`src/rtl/crc5_rx_check.sv`:
```
// Serial CRC-5 (x^5+x^2+1) frame checker: 8 data bits then 5 CRC bits, MSB first.
// Latency: done/results are registered on the edge that samples the 13th bit.
// Backpressure: none; rx_en=0 cycles stall reception with no state change.
module crc5_rx_check (
    input  logic       clk,
    input  logic       rst,
    input  logic       rx_bit,
    input  logic       rx_en,
    input  logic       sof,
    output logic [7:0] data_out,
    output logic [4:0] crc_rx,
    output logic       done,
    output logic       crc_ok,
    output logic       crc_err,
    output logic       busy,
    output logic [7:0] err_cnt
);

    typedef enum logic [1:0] {
        IDLE = 2'd0,
        DATA = 2'd1,
        CRC  = 2'd2
    } state_t;

    function automatic logic [4:0] crc_step(input logic [4:0] c, input logic b);
        logic fb;
        fb = c[4] ^ b;
        return {c[3], c[2], c[1] ^ fb, c[0], fb};
    endfunction

    state_t     state;
    logic [3:0] bit_cnt;
    logic [7:0] data_sh;
    logic [4:0] crc_calc;
    logic [3:0] crc_sh;
    logic [4:0] crc_last;
    logic       crc_match;

    // Received CRC including the bit being sampled this cycle.
    assign crc_last  = {crc_sh, rx_bit};
    assign crc_match = (crc_calc == crc_last);

    always_ff @(posedge clk or negedge rst) begin
        if (!rst) begin
            state    <= IDLE;
            bit_cnt  <= 4'd0;
            data_sh  <= 8'h00;
            crc_calc <= 5'h00;
            crc_sh   <= 4'h0;
            data_out <= 8'h00;
            crc_rx   <= 5'h00;
            done     <= 1'b0;
            crc_ok   <= 1'b0;
            crc_err  <= 1'b0;
            busy     <= 1'b0;
            err_cnt  <= 8'h00;
        end else begin
            done <= 1'b0;
            if (rx_en) begin
                if (sof) begin
                    // sof always (re)starts a frame, aborting any partial one.
                    state    <= DATA;
                    bit_cnt  <= 4'd1;
                    data_sh  <= {7'b0, rx_bit};
                    crc_calc <= crc_step(5'h00, rx_bit);
                    crc_sh   <= 4'h0;
                    busy     <= 1'b1;
                end else begin
                    case (state)
                        DATA: begin
                            data_sh  <= {data_sh[6:0], rx_bit};
                            crc_calc <= crc_step(crc_calc, rx_bit);
                            bit_cnt  <= bit_cnt + 4'd1;
                            if (bit_cnt == 4'd7)
                                state <= CRC;
                        end
                        CRC: begin
                            crc_sh  <= crc_last[3:0];
                            bit_cnt <= bit_cnt + 4'd1;
                            if (bit_cnt == 4'd12) begin
                                state    <= IDLE;
                                bit_cnt  <= 4'd0;
                                busy     <= 1'b0;
                                done     <= 1'b1;
                                data_out <= data_sh;
                                crc_rx   <= crc_last;
                                crc_ok   <= crc_match;
                                crc_err  <= !crc_match;
                                if (!crc_match && err_cnt != 8'hFF)
                                    err_cnt <= err_cnt + 8'd1;
                            end
                        end
                        default: ;
                    endcase
                end
            end
        end
    end

endmodule

```
`config.mk`:
```
export PLATFORM = asap7
export DESIGN_NAME = crc5_rx_check
export DESIGN_NICKNAME = d
export VERILOG_FILES = /design/src/rtl/crc5_rx_check.sv
export SDC_FILE = /design/constraint.sdc
export NUM_CORES = 1
export LEC_CHECK = 0
export BUFFER_PORTS_ARGS = -buffer_cell BUFx2_ASAP7_75t_R
export CORE_AREA = 3 3 8.8 14.7
export CORNER = TC
export DETAILED_ROUTE_END_ITERATION = 12
export DIE_AREA = 0 0 11.8 17.7
export PLACE_DENSITY_LB_ADDON = 0.25
export SLEW_MARGIN = 20
export SYNTH_ARGS = -nofsm -noshare
export SYNTH_HDL_FRONTEND = slang
export SYNTH_SLANG_ARGS = --single-unit
```
`constraint.sdc`:
```
# times in ps, capacitances in fF
create_clock -name clk -period 255 [get_ports clk]
set_input_delay 12.75 -clock clk [delete_from_list [all_inputs] [get_ports clk]]
set_output_delay 12.75 -clock clk [all_outputs]
set_load 3 [all_outputs]
```
Word-level counts from Yosys, hierarchy flattened:

Cells that the tools add are included.

* bits in registers: 48
* output and inout port bits: 25
* word-level logic and storage cells: 58

* add/subtract/negate cells: 2
* equal/unequal tests: 8
* multiplexer cells: 20
* bitwise operators: 3
* reduce and logical (&&, ||, !) cells: 13

Operator list (count)
* $mux 4: 4
* $mux 8: 2
* $mux 5: 2
* $add 8x1->8 const B: 1
* $ne 8x8->1 const B: 1
* $pmux 4 s2: 1
* $reduce_and 4->1: 2
* $mux 1: 7
* $mux 2: 3
* $ne 3x3->1 const B: 2
* $reduce_and 2->1: 3
* $reduce_bool 2->1: 3
* $eq 5x5->1: 1
* $reduce_and 5->1: 1
* $add 4x1->4 const B: 1
* $eq 4x3->1 const B: 1
* $eq 4x4->1 const B: 1
* $pmux 2 s2: 1
* $reduce_and 3->1: 1
* $reduce_bool 3->1: 1
* $eq 2x1->1 const B: 1
* $eq 2x2->1 const B: 1
* $xor 1x1->1: 2
* $logic_and 1x1->1: 1
* other kinds (2): 2

Longest topological paths before layout:

* word-level depth: 5
* depth in mapped cells: 8

Least setup slack after synthesis:

Ideal clock, no wire load.

* path kind: reg-to-reg
* start: register crc_calc[4]
* end: register err_cnt[4]
* arrival time: 243.2 ps
* data required time: 226.8 ps
* setup slack: -16.4 ps
* stages on the path, launching flop included: 6
* clock period less this slack: 271.4 ps
* cells stage by stage: DFFASRHQNx1 -> XOR2x2 -> OR5x1 -> AND4x2 -> AND4x2 -> XNOR2x1

* longest elaborated chain between the ends: 4

RTL lines
* start, declared: RTL line 34 `logic [4:0] crc_calc;`
* start signal, assigned: RTL line 65 `crc_calc <= crc_step(5'h00, rx_bit);`
* start signal, assigned: RTL line 72 `crc_calc <= crc_step(crc_calc, rx_bit);`
* $eq 5x5->1: RTL line 41 `assign crc_match = (crc_calc == crc_last);`
* $logic_not 1->1: RTL line 89 `if (!crc_match && err_cnt != 8'hFF)`
* $logic_and 1x1->1: RTL line 89
* $reduce_and 5->1 (no line)
* end signal, assigned: RTL line 90 `err_cnt <= err_cnt + 8'd1;`
* end, declared: RTL line 16 `output logic [7:0] err_cnt`

Every way passes these cells.
A chain may end at the register's enable or synchronous reset.

Worst setup path in the final report:

* start: register state[1]
* end: register err_cnt[4]

* longest elaborated chain between the ends: 2

RTL lines
* start, declared: RTL line 31 `state_t state;`
* start signal, assigned: RTL line 45 `state <= IDLE;`
* start signal, assigned: RTL line 62 `state <= DATA;`
* start signal, assigned: RTL line 75 `state <= CRC;`
* $eq 2x2->1: RTL line 69 `case (state)`
* $reduce_and 5->1 (no line)

Every way passes these cells.

==> metrics.txt <==
Slew @ Worst Pin 113 ps; post-detail-place hpwl 519 um; P_leak 36.3 nW; number of I/O port buffers 29; Final GP Congestion 0.503; IO Pins 30; Synth area leader DFFASRHQNx1; register area 18.2 um2; Pwr Density 8460 nW/um2; min Tclk post-route 251 ps; DR WL M4 47 um; Iter 0 DRT Violations 40; Clk network pwr share 33.4%; DRC Markers 0; row cnt 42; Clk Latency, worst-skew pair 58 ps; cts bufs inserted 5; crit path max fanout 5; crit end category flop; M2 Wirelength 201 um; fin. max-slew vios 0; YS warnings 1; fill count 373; flops & latches, synth 48; H-tree depth 2; layout cell share with drive strength beyond 1 36.0%; Logic pwr share 22.6%; Area growth syn-to-layout 32.4%; CTS Buffer Depth 2; CP startpoint kind flop; top-count cell post-synth DFFASRHQNx1; relative slew slack 64.7%; first-pass GRT wire length 1.06 mm; RSZ-0062 raised after global routing true; clock root buffer master BUFx4; top cell type's share of synthesized area 53.4%; ys async rst share 100%; Post-Syn Area 34.1 um2; ant diodes 0; ys flop type DFFASRHQNx1; Synth cell types 30; Die H 17.7 um; Synth top cells by count 48 x DFFASRHQNx1, 34 x INVx1, 15 x NAND2x1, 15 x OAI22x1, 14 x OA21x2; max cap viols 0; Setup WS post-layout 4.27 ps; Avg WL per Cell 1.55 um; routed wire length 654 um; aggregate global routing overflow 0; Tcrit/Tclk final 98.3%; TritonCTS clock tree built; Worst Path Arrival 294 ps; Max IR drop VDD 7010 uV; gr usage total 3.92%; Total Nets Final 343; dpl ws 0.934 ps; footprint of the multi-input gates 13.4 um2; Core Area 64.9 um2; sequential share of the synthesized area 53.4%; Hold Crit Class in -> async; Die W 11.8 um; cell area after layout 45.1 um2; critical path class reg -> reg; CP required 299 ps; Syn Inst Count 215; clk_skew 4.16 ps; vias in the first global route 2245; Avg Cell Area, Syn 0.158 um2; Sw Share 33.0%; largest net degree at the start of global routing 26; DRT antenna net count 0; Psw 0.126 mW; clock tree sinks 48; die area 209 um2; Seq pwr share 44.0%; router iterations before antenna repair 3; M3 WL 388 um; status complete, no violations; most area-consuming cells after synthesis DFFASRHQNx1 53%, OAI22x1 6.4%, INVx1 4.4%; Via density 5.39; fmax 3.99 GHz; final setup fails 0; cell-internal power 0.256 mW; via count 2279; clk slew on worst S/H paths 26 ps; Starting Density 52.5%; final core occ 69.5%; final hold vios 0; dpl cell area 43.1 um2; hold slack 0.234 ps
==> worst paths after layout <==
| path | start | to | slack (ps) | cells past startpoint |
|---|---|---|---|---|
| worst max-delay path | state[1]$_DFFE_PN0P_ | err_cnt[4]$_DFFE_PN0P_ | 4 | 5 |
| worst min-delay path | rst | data_out[5]$_DFFE_PN0P_ | 0.2 | 4 |
| worst max register to register | state[1]$_DFFE_PN0P_ | err_cnt[4]$_DFFE_PN0P_ | 4 | 5 |
| worst min register to register | crc_ok$_DFFE_PN0P_ | crc_ok$_DFFE_PN0P_ | 57 | 1 |
| max in group asynchronous | rst | state[1]$_DFFE_PN0P_ | 203 | 4 |
| min in group clk | rx_bit | crc_sh[0]$_DFFE_PN0P_ | 6 | 3 |
==> registers in the layout, indices dropped and copies added, names as in the netlist, 2 cells and up <==
name and count:
data_out 8, bit_cnt 4, crc_calc 5, data_sh 8, crc_sh 4, err_cnt 8
crc_rx 5, state 2
==> critical path, cell delays in order (launching register included) <==
cell         delay [ps]
DFFASRHQNx1          77
INVx5                12
AND4x2               40
AND4x2               44
AND4x2               40
XNOR2x1              22
==> metrics by stage <==
step	power [mW]	setup TNS (ps)	instances
global route	0.394	-1.30	423
floorplan	0.231	-78.7	262
finish	0.381	0	423
CTS	0.382	0	418
global placement	0.254	0	401
detailed placement	0.256	0	401
==> per-layer routing <==
| metal | track usage [%] | up-vias | part of all wire [%] |
|---|---|---|---|
| M7 | 0 | - | 0 |
| M1 | - | 906 | - |
| M5 | 1.18 | 0 | 2.4 |
| M6 | 0 | 0 | 0 |
| M4 | 1.57 | 22 | 7.2 |
| M3 | 9.31 | 79 | 59 |
| M2 | 6.70 | 1272 | 31 |
==> cell families after synthesis <==
| family | count (synthesis) | share of synthesized area, % |
|---|---|---|
| flip-flops | 48 | 53.4 |
| AND/OR/NAND/NOR | 52 | 14.2 |
| buffers and inverters | 45 | 7.40 |
| XOR/XNOR | 11 | 5.35 |
| AO/OA/AOI/OAI | 58 | 19.5 |
| other | 1 | 0.128 |
==> cells in the final DEF (no fill, tap or decap), drive strengths merged <==
| cell type | n |
|---|---|
| XOR2 | 5 |
| DFFASRHQN | 48 |
| NAND2 | 15 |
| AND5 | 1 |
| AND4 | 6 |
| OR3 | 3 |
| OR4 | 3 |
| INV | 37 |
| TIEHI | 48 |
| AO21 | 13 |
| BUF | 85 |
| AO32 | 1 |
| OA21 | 14 |
| OAI21 | 6 |
| AND2 | 5 |
| OAI22 | 15 |
| AOI21 | 8 |
| XNOR2 | 6 |
| OA22 | 1 |
| AND3 | 8 |
| OR5 | 2 |
| NOR2 | 9 |
==> layout make-up <==
type,count,area share (%)
well taps,84,5.43
inverters,36,3.65
repair buffers,78,14.2
multi-input cells,121,29.8
flip-flops and latches,48,40.3
clock inverters,1,0.162
clock buffers,7,1.75
tie cells,48,4.65
==> power groups by stage <==
stage          sequential [mW]  clock (mW)  combinational, mW
2_1_floorplan            0.176           0             0.0543
3_3_place_gp             0.172           0             0.0820
3_5_place_dp             0.173           0             0.0830
4_1_cts                  0.168       0.129             0.0854
5_1_grt                  0.168       0.135             0.0907
6_report                 0.168       0.127             0.0864
==> repair_timing <==
action	CTS	global route
hold buffers	9	0
setup buffers	0	5
gates resized for setup	0	3
setup endpoints to repair	0	14
endpoints found under the hold margin	31	0
(Power assumes the default switching activity.)
